File: config.mk
export PLATFORM = asap7
export DESIGN_NAME = wb_testing_slave_flat
export DESIGN_NICKNAME = d
export VERILOG_FILES = /design/src/rtl/wb_pkg.sv /design/src/rtl/wb_testing_slave_if.sv /design/src/rtl/wb_slave_regbank.sv /design/src/rtl/wb_testing_slave.sv /design/src/flat_wrapper.sv
export SDC_FILE = /design/constraint.sdc
export NUM_CORES = 1
export LEC_CHECK = 0
export ABC_AREA = 1
export BUFFER_PORTS_ARGS = -buffer_cell BUFx4_ASAP7_75t_R
export CAP_MARGIN = 20
export CORE_MARGIN = 0.5
export CORE_UTILIZATION = 30
export CORNER = TC
export DETAILED_ROUTE_END_ITERATION = 12
export SYNTH_ARGS = -nofsm -noshare
export SYNTH_HDL_FRONTEND = slang
export SYNTH_SLANG_ARGS = --single-unit
File: constraint.sdc
# times in ps, capacitances in fF
create_clock -name wb_clk -period 900 [get_ports wb_clk]
set_clock_uncertainty 15 [all_clocks]
set_input_delay 180 -clock wb_clk [delete_from_list [all_inputs] [get_ports wb_clk]]
set_output_delay 180 -clock wb_clk [all_outputs]
set_load 5 [all_outputs]
File: src/rtl/wb_pkg.sv
// Shared Wishbone B4 definitions for the scratch-register slave.
// Holds bus widths, CTI/BTE encodings, the response FSM state type and
// a helper that classifies a cycle type as a burst continuation.
package wb_pkg;

    localparam int unsigned WbDataW = 32;
    localparam int unsigned WbAdrW  = 32;
    localparam int unsigned WbSelW  = WbDataW / 8;

    // Cycle type identifiers
    localparam logic [2:0] CtiClassic = 3'b000;
    localparam logic [2:0] CtiConst   = 3'b001;
    localparam logic [2:0] CtiIncr    = 3'b010;
    localparam logic [2:0] CtiEob     = 3'b111;

    // Burst type extensions (accepted but not interpreted)
    localparam logic [1:0] BteLinear = 2'b00;
    localparam logic [1:0] BteWrap4  = 2'b01;
    localparam logic [1:0] BteWrap8  = 2'b10;
    localparam logic [1:0] BteWrap16 = 2'b11;

    // StIdle : no response on the bus
    // StResp : single-cycle ack or err on the bus, no beat may be accepted
    // StBurst: ack on the bus and the beat it answers asked to continue
    typedef enum logic [1:0] {
        StIdle,
        StResp,
        StBurst
    } wb_state_e;

    function automatic logic is_burst_cti(logic [2:0] cti);
        return (cti == CtiConst) || (cti == CtiIncr);
    endfunction

endpackage

File: src/rtl/wb_testing_slave_if.sv
// Wishbone B4 bus bundle between one master and the scratch-register slave.
// Signal names follow the slave's point of view (_i into slave, _o out of it).
// Modports: master drives requests, slave drives responses.
interface wb_testing_slave_if;
    import wb_pkg::*;

    logic [WbAdrW-1:0]  wb_adr_i;
    logic [WbDataW-1:0] wb_dat_i;
    logic [WbSelW-1:0]  wb_sel_i;
    logic               wb_we_i;
    logic               wb_cyc_i;
    logic               wb_stb_i;
    logic [2:0]         wb_cti_i;
    logic [1:0]         wb_bte_i;
    logic [WbDataW-1:0] wb_dat_o;
    logic               wb_ack_o;
    logic               wb_err_o;
    logic               wb_rty_o;

    modport master (
        output wb_adr_i, wb_dat_i, wb_sel_i, wb_we_i, wb_cyc_i, wb_stb_i, wb_cti_i, wb_bte_i,
        input  wb_dat_o, wb_ack_o, wb_err_o, wb_rty_o
    );

    modport slave (
        input  wb_adr_i, wb_dat_i, wb_sel_i, wb_we_i, wb_cyc_i, wb_stb_i, wb_cti_i, wb_bte_i,
        output wb_dat_o, wb_ack_o, wb_err_o, wb_rty_o
    );

endinterface

File: src/rtl/wb_slave_regbank.sv
// Bank of NUM_REGS 32-bit scratch registers with byte-enable writes.
// Ports:
//   clk_i    clock (rising edge)
//   rst_i    asynchronous active-high reset, clears every register
//   we_i     write strobe for the addressed register
//   idx_i    register index for both write and read
//   sel_i    byte enables for the write
//   wdata_i  write data
//   rdata_o  combinational read of regs[idx_i]
module wb_slave_regbank
    import wb_pkg::*;
#(
    parameter int unsigned NUM_REGS = 8,
    parameter int unsigned IdxW     = $clog2(NUM_REGS)
) (
    input  logic               clk_i,
    input  logic               rst_i,
    input  logic               we_i,
    input  logic [IdxW-1:0]    idx_i,
    input  logic [WbSelW-1:0]  sel_i,
    input  logic [WbDataW-1:0] wdata_i,
    output logic [WbDataW-1:0] rdata_o
);

    logic [WbDataW-1:0] regs_q [NUM_REGS];

    always_ff @(posedge clk_i or posedge rst_i) begin
        if (rst_i) begin
            for (int i = 0; i < int'(NUM_REGS); i++) begin
                regs_q[i] <= '0;
            end
        end else if (we_i) begin
            for (int b = 0; b < int'(WbSelW); b++) begin
                if (sel_i[b]) begin
                    regs_q[idx_i][8*b +: 8] <= wdata_i[8*b +: 8];
                end
            end
        end
    end

    assign rdata_o = regs_q[idx_i];

endmodule

File: src/rtl/wb_testing_slave.sv
// Wishbone B4 slave with a small bank of read/write scratch registers.
// Supports classic cycles and registered-feedback constant/incrementing
// bursts (one beat per cycle); bad addresses terminate with err.
// Ports:
//   wb_clk  bus clock (rising edge)
//   wb_rst  asynchronous active-high reset
//   wb      slave side of the Wishbone bundle
module wb_testing_slave
    import wb_pkg::*;
#(
    parameter int unsigned NUM_REGS    = 8,
    parameter int unsigned WINDOW_BITS = 12
) (
    input  logic                 wb_clk,
    input  logic                 wb_rst,
    wb_testing_slave_if.slave    wb
);

    localparam int unsigned IdxW = $clog2(NUM_REGS);

    wb_state_e          state_q, state_d;
    logic               ack_q, ack_d;
    logic               err_q, err_d;
    logic [WbDataW-1:0] dat_q, dat_d;

    logic               req;
    logic               accept;
    logic               bad_adr;
    logic               reg_we;
    logic [IdxW-1:0]    idx;
    logic [WbDataW-1:0] rdata;

    assign req = wb.wb_cyc_i & wb.wb_stb_i;
    assign idx = wb.wb_adr_i[IdxW+1:2];

    // Address bits above the register index but inside the window must be
    // zero; bits at or above the window belong to the interconnect decode.
    assign bad_adr = (wb.wb_adr_i[1:0] != 2'b00) ||
                     (wb.wb_adr_i[WINDOW_BITS-1:IdxW+2] != '0);

    // A new beat fits when nothing is on the bus, or when the ack on the bus
    // answers a beat that asked to continue the burst.
    assign accept = req && ((state_q == StIdle) || (state_q == StBurst));

    always_comb begin
        state_d = StIdle;
        ack_d   = 1'b0;
        err_d   = 1'b0;
        dat_d   = dat_q;
        reg_we  = 1'b0;
        if (accept) begin
            if (bad_adr) begin
                err_d   = 1'b1;
                state_d = StResp;
            end else begin
                ack_d   = 1'b1;
                reg_we  = wb.wb_we_i;
                state_d = is_burst_cti(wb.wb_cti_i) ? StBurst : StResp;
                if (!wb.wb_we_i) begin
                    dat_d = rdata;
                end
            end
        end
    end

    always_ff @(posedge wb_clk or posedge wb_rst) begin
        if (wb_rst) begin
            state_q <= StIdle;
            ack_q   <= 1'b0;
            err_q   <= 1'b0;
            dat_q   <= '0;
        end else begin
            state_q <= state_d;
            ack_q   <= ack_d;
            err_q   <= err_d;
            dat_q   <= dat_d;
        end
    end

    wb_slave_regbank #(
        .NUM_REGS (NUM_REGS)
    ) u_regbank (
        .clk_i   (wb_clk),
        .rst_i   (wb_rst),
        .we_i    (reg_we),
        .idx_i   (idx),
        .sel_i   (wb.wb_sel_i),
        .wdata_i (wb.wb_dat_i),
        .rdata_o (rdata)
    );

    assign wb.wb_dat_o = dat_q;
    assign wb.wb_ack_o = ack_q;
    assign wb.wb_err_o = err_q;
    assign wb.wb_rty_o = 1'b0;

    // Burst type and out-of-window address bits are intentionally not used.
    logic unused_bits;
    assign unused_bits = ^{wb.wb_bte_i, wb.wb_adr_i[WbAdrW-1:WINDOW_BITS]};

endmodule

File: src/flat_wrapper.sv
// flat-port wrapper written by rule: the top's interface ports become plain ports
module wb_testing_slave_flat import wb_pkg::*;
#(
    parameter int unsigned NUM_REGS    = 8,
    parameter int unsigned WINDOW_BITS = 12
)
  (wb_clk, wb_rst, wb_wb_adr_i, wb_wb_dat_i, wb_wb_sel_i, wb_wb_we_i, wb_wb_cyc_i, wb_wb_stb_i, wb_wb_cti_i, wb_wb_bte_i, wb_wb_dat_o, wb_wb_ack_o, wb_wb_err_o, wb_wb_rty_o);
  wb_testing_slave_if wb_i ();
  input  logic wb_clk;
  input  logic wb_rst;
  input wire logic [$bits(wb_i.wb_adr_i)-1:0] wb_wb_adr_i;
  input wire logic [$bits(wb_i.wb_dat_i)-1:0] wb_wb_dat_i;
  input wire logic [$bits(wb_i.wb_sel_i)-1:0] wb_wb_sel_i;
  input wire logic [$bits(wb_i.wb_we_i)-1:0] wb_wb_we_i;
  input wire logic [$bits(wb_i.wb_cyc_i)-1:0] wb_wb_cyc_i;
  input wire logic [$bits(wb_i.wb_stb_i)-1:0] wb_wb_stb_i;
  input wire logic [$bits(wb_i.wb_cti_i)-1:0] wb_wb_cti_i;
  input wire logic [$bits(wb_i.wb_bte_i)-1:0] wb_wb_bte_i;
  output wire logic [$bits(wb_i.wb_dat_o)-1:0] wb_wb_dat_o;
  output wire logic [$bits(wb_i.wb_ack_o)-1:0] wb_wb_ack_o;
  output wire logic [$bits(wb_i.wb_err_o)-1:0] wb_wb_err_o;
  output wire logic [$bits(wb_i.wb_rty_o)-1:0] wb_wb_rty_o;
  assign wb_i.wb_adr_i = wb_wb_adr_i;
  assign wb_i.wb_dat_i = wb_wb_dat_i;
  assign wb_i.wb_sel_i = wb_wb_sel_i;
  assign wb_i.wb_we_i = wb_wb_we_i;
  assign wb_i.wb_cyc_i = wb_wb_cyc_i;
  assign wb_i.wb_stb_i = wb_wb_stb_i;
  assign wb_i.wb_cti_i = wb_wb_cti_i;
  assign wb_i.wb_bte_i = wb_wb_bte_i;
  assign wb_wb_dat_o = wb_i.wb_dat_o;
  assign wb_wb_ack_o = wb_i.wb_ack_o;
  assign wb_wb_err_o = wb_i.wb_err_o;
  assign wb_wb_rty_o = wb_i.wb_rty_o;
  wb_testing_slave #(.NUM_REGS(NUM_REGS), .WINDOW_BITS(WINDOW_BITS)) u_core (.wb_clk(wb_clk), .wb_rst(wb_rst), .wb(wb_i));
endmodule
* Word level (Yosys, flattened, before mapping)
Index checks and enable logic that the tools add are counted.
** Storage, ports and cells
- Register bits :: 292
- Input bits :: 78
** Operators by class
- Magnitude comparators :: 2
- Equal/unequal tests :: 3
- Muxes and demuxes :: 31
- Bitwise logic cells :: 4
- Reductions and logical operators :: 9
** Operator list (count)
- two-way mux 256 bit :: 7
- bitwise mux 256 bit :: 4
- demux 32 bit (select 3 bit) :: 4
- binary-select mux 32 bit (select 3 bit) :: 1
- two-way mux 32 bit :: 3
- two-way mux 24 bit :: 1
- two-way mux 16 bit :: 1
- two-way mux 8 bit :: 1
- nonzero test 7 bit :: 1
- two-way mux 1 bit :: 6
- two-way mux 2 bit :: 3
- >= comparator 4 bit, second input constant :: 1
- < comparator 4 x 1 -> 1 bit, second input constant :: 1
- inverter 3 -> 4 bit :: 1
- equality test 3 x 1 -> 1 bit, second input constant :: 1
- equality test 3 x 2 -> 1 bit, second input constant :: 1
- logical OR 1 bit :: 3
- AND reduction 3 bit :: 1
- equality test 2 bit, second input constant :: 1
- logical AND 1 bit :: 2
- logical NOT 2 bit :: 1
- inverter 1 bit :: 2
- nonzero test 2 bit :: 1
- bitwise AND 1 bit :: 1

* Longest topological paths before layout
Gate-level depths: netlist (run 1).
- Word-level depth :: 16
- Gate-level depth with buffers :: 9
- Mapped depth without buffers :: 7

* Hierarchy
Synthesis (run 1) repeated with hierarchy kept, for this count alone.
** Unflattened totals
- Cell total of the unflattened synthesis :: 1976
- Area, all modules :: 276.029 um^2
** Modules (own cells, without submodules)
- wb_slave_regbank :: times used 1, cells an instance 1775, area each 241.766 um^2, seq. area each 97.044 um^2
- wb_testing_slave :: times used 1, cells an instance 201, area each 34.263 um^2, seq. area each 13.268 um^2

* Worst setup path before layout (run 1)
OpenSTA, ideal clock, no wires.
- Path type :: input-to-reg
- Start point :: in wb_wb_adr_i[6]
- End point :: reg u_core.dat_q[10] (netlist: u_core.wb.wb_dat_o[10])
- Library setup time :: 25.6 ps
- Arrival time :: 373.8 ps
- Required time :: 859.4 ps
- Setup slack :: 485.7 ps
- Stages :: 7
- Path buffers :: 1
- Cells stage by stage :: NOR2x1 NAND3x2 NOR3x2 NAND2x2 BUFx12f NAND2x2 OAI21x1
** Between the ends
- Cells in the longest elaborated chain, start to end :: 4
** Ends and longest elaborated chain
- from (decl) :: line flat_wrapper.sv:11 : input wire logic [$bits(wb_i.wb_adr_i)-1:0] wb_wb_adr_i;
- nonzero test 7 bit :: line wb_testing_slave.sv:39 : (wb.wb_adr_i[WINDOW_BITS-1:IdxW+2] != '0);
- logical OR 1 bit :: line wb_testing_slave.sv:38 : assign bad_adr = (wb.wb_adr_i[1:0] != 2'b00) ||
- inverter 1 bit (no source line)
- AND reduction 3 bit (no source line)
- to (signal assigned) :: line wb_testing_slave.sv:76 : dat_q <= dat_d;
- to (decl) :: line wb_testing_slave.sv:24 : logic [WbDataW-1:0] dat_q, dat_d;
No other way between the ends.
A chain may end at the register's enable or synchronous reset.

* Final worst setup path (run 1)
- Start point :: in wb_wb_adr_i[3]
- End point :: reg u_core.u_regbank.regs_q[231] (netlist bit)
** Between the ends
- Cells in the longest elaborated chain, start to end :: 16
- Elaborated cells on any way between the ends :: 20
- Those cells by class :: order compare: 2; mux: 16; bitwise: 1; reduce/logical: 1
** Ends and longest elaborated chain
- inverter 3 -> 4 bit (not written as such) * :: line wb_slave_regbank.sv:35 : regs_q[idx_i][8*b +: 8] <= wdata_i[8*b +: 8];
- >= comparator 4 bit (not written as such) / < comparator 4 x 1 -> 1 bit (equally long branches) :: line wb_slave_regbank.sv:35
- logical AND 1 bit (not written as such) :: line wb_slave_regbank.sv:35
- two-way mux 8 bit (not written as such) :: line wb_slave_regbank.sv:35
- demux 32 bit (select 3 bit) :: line wb_slave_regbank.sv:35
- bitwise mux 256 bit :: line wb_slave_regbank.sv:35
- two-way mux 256 bit :: line wb_slave_regbank.sv:34 : if (sel_i[b]) begin
- two-way mux 256 bit :: line wb_slave_regbank.sv:32 : end else if (we_i) begin
- bitwise mux 256 bit :: line wb_slave_regbank.sv:35
- two-way mux 256 bit :: line wb_slave_regbank.sv:34
- two-way mux 256 bit :: line wb_slave_regbank.sv:32
- bitwise mux 256 bit :: line wb_slave_regbank.sv:35
- two-way mux 256 bit :: line wb_slave_regbank.sv:34
- two-way mux 256 bit :: line wb_slave_regbank.sv:32
- bitwise mux 256 bit :: line wb_slave_regbank.sv:35
- two-way mux 256 bit * :: line wb_slave_regbank.sv:34
- to (signal, indexed assignment) :: line wb_slave_regbank.sv:35
- to (decl) :: line wb_slave_regbank.sv:25 : logic [WbDataW-1:0] regs_q [NUM_REGS];
Mark *: on every way between the ends. The rest lies on a longest branch, timed or not. The select of a mux whose other input is x is not followed.

==> reports/results.txt, run 1 <==
Pre-CTS worst setup slack: 259 ps
Antenna cells: 0
Final wirelength: 5.97 mm
Source-to-sink clock delay at the later pin of the worst-skew pair: 91 ps
Switching portion of total power: 34.2%
Sink Count: 291
Number of buffers inserted during clock tree synthesis: 19
Net load switching power: 194 µW
Routed wirelength normalized by instance count: 2.28 µm
Most used standard cell by instance count after synthesis: NOR2x1
Proportion of netlist area held by the largest area contributor: 40.3%
End of the worst register-to-register path: u_core.u_regbank.regs_q[246]
Post-synthesis average cell area: 0.133 µm²
Area of the core region: 903 µm²
Share of the synthesized area in compound gates (AO/OA/AOI/OAI): 19.0%
Finish-stage setup viols: 0
Crit path capture type: flop
Run status: finished, final reports clean
Post-CTS resize count: 0
Number of placement rows: 111
WP data arrival: 608 ps
Deepest clock path buffer count: 3
Total gr overflow: 0
Share of synthesized cell area in full adder, half adder and majority cells: 0%
Clock root buffer master: BUFx8
Number of DRC violations after detailed routing: 0
Post-route minimum period: 560 ps
Final core utilization: 33.2%
Number of hold buffers added after CTS: 0
Actual slew at the worst max-slew pin: 285 ps
RSZ-0062 raised after global routing: no
Initial standard-cell utilization of the core: 30.3%
Crit Path Class: primary input to flop
Main combinational cell family by area after synthesis: simple AND/OR/NAND/NOR gates
Reported leakage power: 0.221 µW
Horizontal die dimension: 31.2 µm
Post-synth top cells: NOR2x1, INVx1, DFFASRHQNx1
DR vias/cell: 6.66
Max-cap violations: 0
Vias in the first global route: 16353
First-iteration detailed-routing DRC count: 285
Endpoint of the worst hold-timing path: u_core.u_regbank.regs_q[144]
Internal portion of total power: 374 µW
GP Congestion: 0.547
Final period util: 62.2%
Flop-to-flop setup slack: 490 ps
Global-route wire length before repair: 9.15 mm
Die Footprint: 974 µm²
Total global-route track usage: 7.41%
Logic gate share of total power: 10.9%
Warnings, synthesis: 1
Port Buffers: 89
Fraction of final layout cells with drive strength greater than 1: 11.0%
Pin count of the biggest net entering global routing: 157
Worst hold path type: flop to flop
Fraction of the yosys area taken by sequential cells: 40.3%
Count of distinct cell types in the synthesized netlist: 28
Number of setup buffers added after CTS: 0
Number of vias in the routed layout: 17465
Max_slew headroom: 10.9%
Estimated wirelength of the detail-placed design: 3.97 mm
Achievable clock frequency: 1790 MHz
Post-synthesis sequential element count: 291
Post-synth design cell area: 274 µm²
Area Overhead vs Synth: 9.54%
Post-synthesis instance total: 2064
Clock-pin slew on the worst setup and hold paths: 17 ps
Post-route setup TNS: 0 ps
Main flop type after synthesis: DFFASRHQNx1
Depth of the worst register-to-register path: 6
Number of cells traversed by the worst hold path: 3
ANT nets after route: 0
Critical Path Fanout Max: 49
Max rail drop VDD: 1200 µV
Xor and xnor fraction of the mapped netlist area: 0%
Worst r2r src: u_core.state_q[0]
Type of element launching the critical path: primary input
Leading cell types by total area after synthesis: DFFASRHQNx1, NOR2x1, AOI21x1
Post-synthesis async set-or-reset flop share: 100%
H-tree level count: 1
Top-Level Pins: 113
Launch point of the worst hold path: u_core.u_regbank.regs_q[144]
Slack of the critical path: 340 ps
Final hold violation count: 0
Fraction of the mapped netlist area in simple logic gates: 30.6%
Power per cell area: 1900 nW/µm²
Cell type with the largest total area after synthesis: DFFASRHQNx1
Data required time of the critical path: 949 ps
Number of nets in the layout: 2410
First-pass detailed-route iteration total: 4
Clock tree from TritonCTS: built
Vertical die dimension: 31.2 µm
Total count of max-transition violations in the final report: 0
Portion of total power attributed to the clock network: 52.7%
Sequential fraction of design power: 36.4%
==> through the flow <==
step	power, µW	hold slack, ps	instances	cell area (µm²)
floorplan	263	54.0	2354	286
global placement	273	55.4	2587	291
detailed placement	273	55.6	2587	291
CTS	572	55.6	2620	299
global route	587	57.6	2622	300
finish	568	55.3	2622	300
==> power by group through the flow <==
stage / clock network (µW) / logic (µW) / registers, µW
floorplan: 0 / 50.8 / 212
global placement: 0 / 60.8 / 212
detailed placement: 0 / 61.1 / 212
CTS: 304 / 61.2 / 207
global route: 315 / 65.9 / 206
finish: 299 / 62.1 / 207
==> cell type report <==
type	instances	area, µm²
tap	278	8.11
clock buffer	27	6.68
multi-input combinational	1320	136
tie	292	12.8
timing repair buffer	110	12.2
sequential	291	110
fill	4237	603
clock inverter	6	0.744
inverter	298	13.2
==> worst max path at each step <==
stage | slack, ps | end | cells past startpoint | from
floorplan | 310 | u_core.state_q[0] | 1 | wb_rst
detailed placement | 259 | u_core.u_regbank.regs_q[229] | 8 | wb_wb_adr_i[2]
CTS | 352 | u_core.u_regbank.regs_q[189] | 8 | wb_wb_adr_i[2]
finish | 340 | u_core.u_regbank.regs_q[231] | 7 | wb_wb_adr_i[3]
global route | 336 | u_core.u_regbank.regs_q[229] | 8 | wb_wb_adr_i[2]
global placement | 261 | u_core.u_regbank.regs_q[226] | 8 | wb_wb_adr_i[2]
==> registers in the layout (all words and copies together) (netlist names) <==
| name | flops |
|---|---|
| u_core.state_q | 1 |
| u_core.wb.wb_dat_o | 32 |
| u_core.wb.wb_err_o | 1 |
| u_core.u_regbank.regs_q | 256 |
| u_core.wb.wb_ack_o | 1 |
==> cells in the final DEF, fill, tap and decap left out <==
cell          netlist  routed
NOR2x1            534     534
INVx1             297     294
DFFASRHQNx1       291     291
TIEHIx1             1     291
AOI21x1           275     275
NAND2x1           201     201
AO21x1            115     115
BUFx4               1      89
AND2x2             45      45
AOI22x1            40      40
NAND3x2            33      33
OAI21x1            33      33
NAND2x2            29      29
BUFx16f             0      16
BUFx3              25      10
AND3x1              8       8
BUFx6f             20       8
BUFx8               0       6
BUFx2              94       4
INVx3               0       3
NOR2x2              2       2
INVx2               1       2
INVx4               0       2
BUFx10              0       2
BUFx24              0       2
AND3x4              1       1
OR3x1               1       1
NAND3x1             1       1
NOR3x2              1       1
OA21x2              1       1
INVx8               0       1
TIELOx1             1       1
INVx5               0       1
CKINVDCx5p33        0       1
==> worst max-delay path, cell delays in order <==
cell     delay [ps]
BUFx4            58
INVx2            59
AND3x1          104
AND2x2           78
NAND3x2          50
NOR2x1           27
NOR2x1           14
==> kinds of logic (layout without fill, tap and decap cells) <==
group / after synthesis / in the layout
other cells: 2 / 292
compound gates: 464 / 464
flops: 291 / 291
simple gates: 856 / 856
buf+inv: 451 / 441
==> routing by layer <==
| metal | GRT usage (%) | vias up | wire length (µm) |
|---|---|---|---|
| M5 | 1.61 | 2 | 211 |
| M6 | 0 | 0 | 0 |
| M1 | - | 6510 | - |
| M4 | 1.11 | 105 | 416 |
| M3 | 15.4 | 816 | 2950 |
| M7 | 0 | - | 0 |
| M2 | 17.9 | 10032 | 2400 |
Power figures use the tool's default switching activity.
==> run 2: changes to the inputs <==
clock period = 455 ps   (was 900 ps; I/O delays follow)
==> reports/results.txt, run 2 (synthesis gave the netlist of run 1 again) <==
Post-place instance area: 295 µm² (was 291 µm²)
Slack of the critical path: 89.4 ps (was 340 ps)
Number of fillers in the final layout: 4259 (was 4237)
Max-cap violations: 0 (unchanged)
Total count of max-transition violations in the final report: 0 (unchanged)
Number of setup buffers added after CTS: 0 (unchanged)
Total gr overflow: 0 (unchanged)
Area Overhead vs Synth: 10.9% (was 9.54%)
List of cells traversed by the critical path: AND3x4 > INVx2 > NOR3x2 > NAND2x2 > BUFx10 > NAND2x2 > OAI21x1 (was BUFx4 > INVx2 > AND3x1 > AND2x2 > NAND3x2 > NOR2x1 > NOR2x1)
Endpoint of the worst hold-timing path: u_core.state_q[0] (was u_core.u_regbank.regs_q[144])
Crit Path Class: flop to flop (was primary input to flop)
Most common cell after layout, fill and taps aside: NOR2x1 (unchanged)
Pin count of the biggest net entering global routing: 75 (was 157)
Post-layout total power: 1200 µW (was 568 µW)
H-tree level count: 1 (unchanged)
First-iteration detailed-routing DRC count: 269 (was 285)
Horizontal die dimension: 31.2 µm (unchanged)
M2 Wirelength: 2.41 mm (was 2.40 mm)
Clock root buffer master: BUFx8 (unchanged)
Estimated wirelength of the detail-placed design: 4.18 mm (was 3.97 mm)
Storage cell area: 110 µm² (unchanged)
First-pass detailed-route iteration total: 4 (unchanged)
Post-CTS resize count: 0 (unchanged)
Max_slew headroom: 44.9% (was 10.9%)
Routed wire length on M3: 2.95 mm (about the same)
Slowest library cell on the worst path: DFFASRHQNx1 (was AND3x1)
Number of flip-flops in the largest register: 256 (unchanged)
Clock tree from TritonCTS: built (unchanged)
Clock-pin slew on the worst setup and hold paths: 15 ps (was 17 ps)
Post-route minimum period: 366 ps
Number of cells traversed by the worst hold path: 3 (unchanged)
Final core utilization: 33.6% (was 33.2%)
Flop-to-flop setup slack: 89 ps (was 490 ps)
Final wirelength: 5.94 mm (was 5.97 mm)
Critical Path Fanout Max: 29 (was 49)
Number of nets in the layout: 2442 (was 2410)
ANT nets after route: 0 (unchanged)
WP data arrival: 416 ps (was 608 ps)
RSZ-0062 raised after global routing: no (unchanged)
Vias in the first global route: 16231 (was 16353)
Worst hold path type: primary input to flop (was flop to flop)
Highest cell delay on the worst timing path: 59 ps (was 104 ps)
End of the worst register-to-register path: u_core.wb.wb_dat_o[2] (was u_core.u_regbank.regs_q[246])
Fraction of final layout cells with drive strength greater than 1: 12.3% (was 11.0%)
Crit path capture type: flop (unchanged)
Antenna cells: 0 (unchanged)
Final hold violation count: 0 (unchanged)
Total global-route track usage: 7.35% (was 7.41%)
Number of DRC violations after detailed routing: 0 (unchanged)
Top-Level Pins: 113 (unchanged)
Pre-CTS worst setup slack: 25.3 ps (was 259 ps)
Crit path buf inv count: 2 (unchanged)
Number of vias in the routed layout: 17557 (was 17465)
Max rail drop VDD: 2570 µV (was 1200 µV)
Depth of the worst register-to-register path: 7 (was 6)
Achievable clock frequency: 2740 MHz
Die Footprint: 974 µm² (unchanged)
Commonest non-fill, non-tap cells in the layout: NOR2x1, INVx1, DFFASRHQNx1, TIEHIx1, AOI21x1 (unchanged)
Area of the core region: 903 µm² (unchanged)
Register containing the most flip-flops in the final layout: u_core.u_regbank.regs_q (unchanged)
Finish-stage setup viols: 0 (unchanged)
Worst r2r src: u_core.state_q[0] (unchanged)
WL M4: 413 µm (was 416 µm)
CP top delay family: simple AND/OR/NAND/NOR gates (unchanged)
Deepest clock path buffer count: 3 (unchanged)
Total area of multi-input combinational cells: 136 µm² (unchanged)
Routed wirelength normalized by instance count: 2.24 µm (was 2.28 µm)
Run status: finished, final reports clean (unchanged)
Sink Count: 291 (unchanged)
Source-to-sink clock delay at the later pin of the worst-skew pair: 94 ps (was 91 ps)
Data required time of the critical path: 505 ps (was 949 ps)
Top cell by count, worst path: NAND2x2 (was NOR2x1)
Number of placement rows: 111 (unchanged)
Number of hold buffers added after CTS: 0 (unchanged)
Post-layout instance area: 304 µm² (was 300 µm²)
Power per cell area: 3950 nW/µm² (was 1900 nW/µm²)
DR vias/cell: 6.61 (was 6.66)
Initial standard-cell utilization of the core: 30.3% (unchanged)
Type of element launching the critical path: flop (was primary input)
Global-route wire length before repair: 9.09 mm (was 9.15 mm)
Actual slew at the worst max-slew pin: 176 ps (was 285 ps)
Number of buffers inserted during clock tree synthesis: 20 (was 19)
Launch point of the worst hold path: wb_wb_cti_i[0] (was u_core.u_regbank.regs_q[144])
Post-route setup TNS: 0 ps (unchanged)
Vertical die dimension: 31.2 µm (unchanged)
Reported leakage power: 0.228 µW (was 0.221 µW)
GP Congestion: 0.557 (was 0.547)
Port Buffers: 89 (unchanged)
Final period util: 80.3%
[run 2: cell types whose count changed in the layout (fill, tap and decap cells not counted)]
cell	previous run	this run
BUFx3	10	35
BUFx6f	8	15
BUFx8	6	10
INVx3	3	0
BUFx10	2	4
BUFx16f	16	18
BUFx2	4	2
BUFx24	2	0
CKINVDCx11	0	1
CKINVDCx5p33	1	0
INVx4	2	3
INVx5	1	0
[run 2: worst register-to-register path, delay by kind of cell (launching register included)]
kind | cells | stage delay [ps]
compound gates | 1 | 12
simple gates | 4 | 197
flops | 1 | 59
buf+inv | 2 | 57
[run 2: final cells by class]
cell class / instances / share of cell area (%)
well taps: 278 / 2.67
tie cells: 292 / 4.21
flip-flops and latches: 291 / 36.3
inverters: 298 / 4.35
multi-input cells: 1320 / 44.7
clock buffers: 32 / 2.70
clock inverters: 3 / 0.183
repair buffers: 141 / 4.81
[run 2: layer usage]
metal	GRT usage, %	vias up
M7	0	-
M4	0.986	112
M5	1.28	2
M2	18.3	10113
M6	0	0
M1	-	6578
M3	15.2	752
[run 2: worst max path at each step]
stage | startpoint | endpoint | slack (ps) | depth (start not counted)
6_report | u_core.state_q[0] | u_core.wb.wb_dat_o[2] | 89 | 7
4_1_cts | u_core.state_q[0] | u_core.wb.wb_dat_o[2] | 101 | 7
2_1_floorplan | wb_rst | u_core.state_q[0] | 91 | 1
5_1_grt | u_core.state_q[0] | u_core.wb.wb_dat_o[2] | 84 | 7
3_5_place_dp | wb_wb_adr_i[4] | u_core.u_regbank.regs_q[236] | 25 | 9
3_3_place_gp | wb_wb_adr_i[4] | u_core.u_regbank.regs_q[234] | 31 | 9
[run 2: metrics by stage]
| stage | std cells | hold WS (ps) |
|---|---|---|
| floorplan | 2354 | 54.0 |
| global placement | 2619 | 55.5 |
| detailed placement | 2619 | 55.9 |
| CTS | 2654 | 7.55 |
| global route | 2655 | 13.1 |
| finish | 2655 | 18.2 |
[run 2: where the power goes]
| group | switching, µW | internal (µW) |
|---|---|---|
| clock | 288 | 379 |
| combinational | 102 | 22.3 |
| sequential | 0.361 | 409 |
==> run 3: changes to the inputs <==
ABC_AREA = 0   (was 1)
clock period = 330 ps   (was 455 ps; I/O delays follow)
==> reports/results.txt, run 3 <==
Run status: finished, final reports clean (unchanged)
Number of flip-flops in the largest register: 256 (unchanged)
Actual slew at the worst max-slew pin: 120 ps (was 176 ps)
Max-cap violations: 0 (unchanged)
Final wirelength: 4.68 mm (was 5.94 mm)
Critical Path Fanout Max: 10 (was 29)
Proportion of netlist area held by the largest area contributor: 53.7% (was 40.3%)
Final core utilization: 35.9% (was 33.6%)
Antenna cells: 0 (unchanged)
Number of buffers inserted during clock tree synthesis: 18 (was 20)
Top-Level Pins: 113 (unchanged)
Clock root buffer master: BUFx8 (unchanged)
ANT nets after route: 0 (unchanged)
Post-route minimum period: 309 ps (was 366 ps)
Final hold violation count: 0 (unchanged)
Vertical die dimension: 27.2 µm (was 31.2 µm)
Number of placement rows: 96 (was 111)
Estimated wirelength of the detail-placed design: 3.10 mm (was 4.18 mm)
Vias in the first global route: 12060 (was 16231)
Post-route setup TNS: 0 ps (unchanged)
Post-layout instance area: 243 µm² (was 304 µm²)
Crit path capture type: flop (unchanged)
Post-synthesis async set-or-reset flop share: 100% (unchanged)
Number of vias in the routed layout: 13559 (was 17557)
Data required time of the critical path: 380 ps (was 505 ps)
Leading cell types by total area after synthesis: DFFASRHQNx1, OA21x2, NAND2x1 (was DFFASRHQNx1, NOR2x1, AOI21x1)
Finish-stage setup viols: 0 (unchanged)
Number of hold buffers added after CTS: 33 (was 0)
Type of element launching the critical path: flop (unchanged)
Total global-route track usage: 7.57% (was 7.35%)
Number of setup buffers added after CTS: 0 (unchanged)
Routed wirelength normalized by instance count: 2.48 µm (was 2.24 µm)
DR vias/cell: 7.19 (was 6.61)
Post-Place Cells: 1822 (was 2619)
Pin count of the biggest net entering global routing: 51 (was 75)
Number of DRC violations after detailed routing: 0 (unchanged)
Die Footprint: 738 µm² (was 974 µm²)
Depth of the worst register-to-register path: 6 (was 7)
Main flop type after synthesis: DFFASRHQNx1 (unchanged)
Worst hold path type: primary input to flop (unchanged)
Final period util: 93.5% (was 80.3%)
WP data arrival: 358 ps (was 416 ps)
Total count of max-transition violations in the final report: 0 (unchanged)
Cell type with the largest total area after synthesis: DFFASRHQNx1 (unchanged)
Initial standard-cell utilization of the core: 30.4% (was 30.3%)
Global-route wire length before repair: 7.08 mm (was 9.09 mm)
Post-synth design cell area: 205 µm² (was 274 µm²)
Commonest non-fill, non-tap cells in the layout: DFFASRHQNx1, TIEHIx1, OA21x2 (was NOR2x1, INVx1, DFFASRHQNx1, TIEHIx1, AOI21x1)
Fraction of final layout cells with drive strength greater than 1: 34.0% (was 12.3%)
First-iteration detailed-routing DRC count: 211 (was 269)
Sink Count: 291 (unchanged)
RSZ-0062 raised after global routing: no (unchanged)
Area of the core region: 676 µm² (was 903 µm²)
Crit Path Class: flop to flop (unchanged)
Number of fillers in the final layout: 3191 (was 4259)
Post-synthesis sequential element count: 291 (unchanged)
Source-to-sink clock delay at the later pin of the worst-skew pair: 89 ps (was 94 ps)
Total area of multi-input combinational cells: 80.9 µm² (was 136 µm²)
Most used standard cell by instance count after synthesis: DFFASRHQNx1 (was NOR2x1)
Post-synth top cells: DFFASRHQNx1, OA21x2, NAND2x1 (was NOR2x1, INVx1, DFFASRHQNx1)
Count of placed standard cells in the final layout, fillers left out: 1887 (was 2655)
Max rail drop VDD: 3210 µV (was 2570 µV)
Max_slew headroom: 62.6% (was 44.9%)
Post-synthesis average cell area: 0.169 µm² (was 0.133 µm²)
Number of cells traversed by the worst hold path: 3 (unchanged)
Warnings, synthesis: 1 (unchanged)
Deepest clock path buffer count: 3 (unchanged)
Post-synthesis instance total: 1217 (was 2064)
Achievable clock frequency: 3240 MHz (was 2740 MHz)
Clock-pin slew on the worst setup and hold paths: 17 ps (was 15 ps)
Count of distinct cell types in the synthesized netlist: 25 (was 28)
Post-place instance area: 233 µm² (was 295 µm²)
Worst Hold Slack: 16.2 ps (was 18.2 ps)
First-pass detailed-route iteration total: 3 (was 4)
Post-CTS resize count: 0 (unchanged)
Horizontal die dimension: 27.2 µm (was 31.2 µm)
Number of nets in the layout: 1713 (was 2442)
GP Congestion: 0.552 (was 0.557)
H-tree level count: 1 (unchanged)
Register containing the most flip-flops in the final layout: u_core.u_regbank.regs_q (unchanged)
Storage cell area: 110 µm² (unchanged)
Port Buffers: 89 (unchanged)
Clock tree from TritonCTS: built (unchanged)
Total gr overflow: 0 (unchanged)
Reported leakage power: 0.220 µW (was 0.228 µW)
Power per cell area: 7580 nW/µm² (was 3950 nW/µm²)
Fraction of the yosys area taken by sequential cells: 53.7% (was 40.3%)
Area Overhead vs Synth: 18.1% (was 10.9%)
[run 3: metal layers]
metal | routed length (µm) | up-vias | GRT usage, %
M7 | 0 | - | 0
M1 | - | 4749 | -
M6 | 0 | 0 | 0
M4 | 374 | 88 | 1.43
M2 | 1900 | 8016 | 19.2
M3 | 2290 | 706 | 15.2
M5 | 113 | 0 | 1.19
[run 3: worst paths after layout]
path,endpoint,slack (ps),startpoint
min reg2reg,u_core.u_regbank.regs_q[243],55,u_core.u_regbank.regs_q[243]
max,u_core.u_regbank.regs_q[113],21,u_core.state_q[0]
min in group asynchronous,u_core.u_regbank.regs_q[135],17,wb_rst
max in group asynchronous,u_core.u_regbank.regs_q[155],169,wb_rst
min,u_core.u_regbank.regs_q[118],16,wb_wb_dat_i[22]
max reg2reg,u_core.u_regbank.regs_q[113],21,u_core.state_q[0]
[run 3: cell families after synthesis]
group                     synth area share, %
DFF                                      53.7
AOI/OAI and AO/OA                        23.5
other                                  0.0426
and+or+nand+nor                          15.8
xor gates and xnor gates               0.0781
buffers and inverters                    6.84
[run 3: area by class of cell]
class	count	share of cell area, %
inverter	40	0.763
multi-input combinational	777	33.3
timing repair buffer	215	9.29
tie	292	5.27
clock inverter	4	0.162
tap	241	2.90
sequential	291	45.5
clock buffer	27	2.80
[run 3: power breakdown]
group | switching, µW | leakage, µW | internal [µW] | total [µW]
combinational | 110 | 0.150 | 59.3 | 169
clock | 370 | 0.0109 | 432 | 802
sequential | 1.15 | 0.0587 | 867 | 868
[run 3: worst max-delay path, cell delays in order (launching register included)]
cell	delay [ps]
DFFASRHQNx1	59
NAND3x1	33
OR4x1	63
OR3x1	43
BUFx6f	26
NAND2x1	14
OA21x2	23
[run 3: stage by stage]
stage          power, µW  worst slack [ps]
2_1_floorplan        997              12.8
3_3_place_gp        1050             -29.8
3_5_place_dp        1050             -31.0
4_1_cts             1850              24.9
5_1_grt             1890              13.3
6_report            1840              21.4
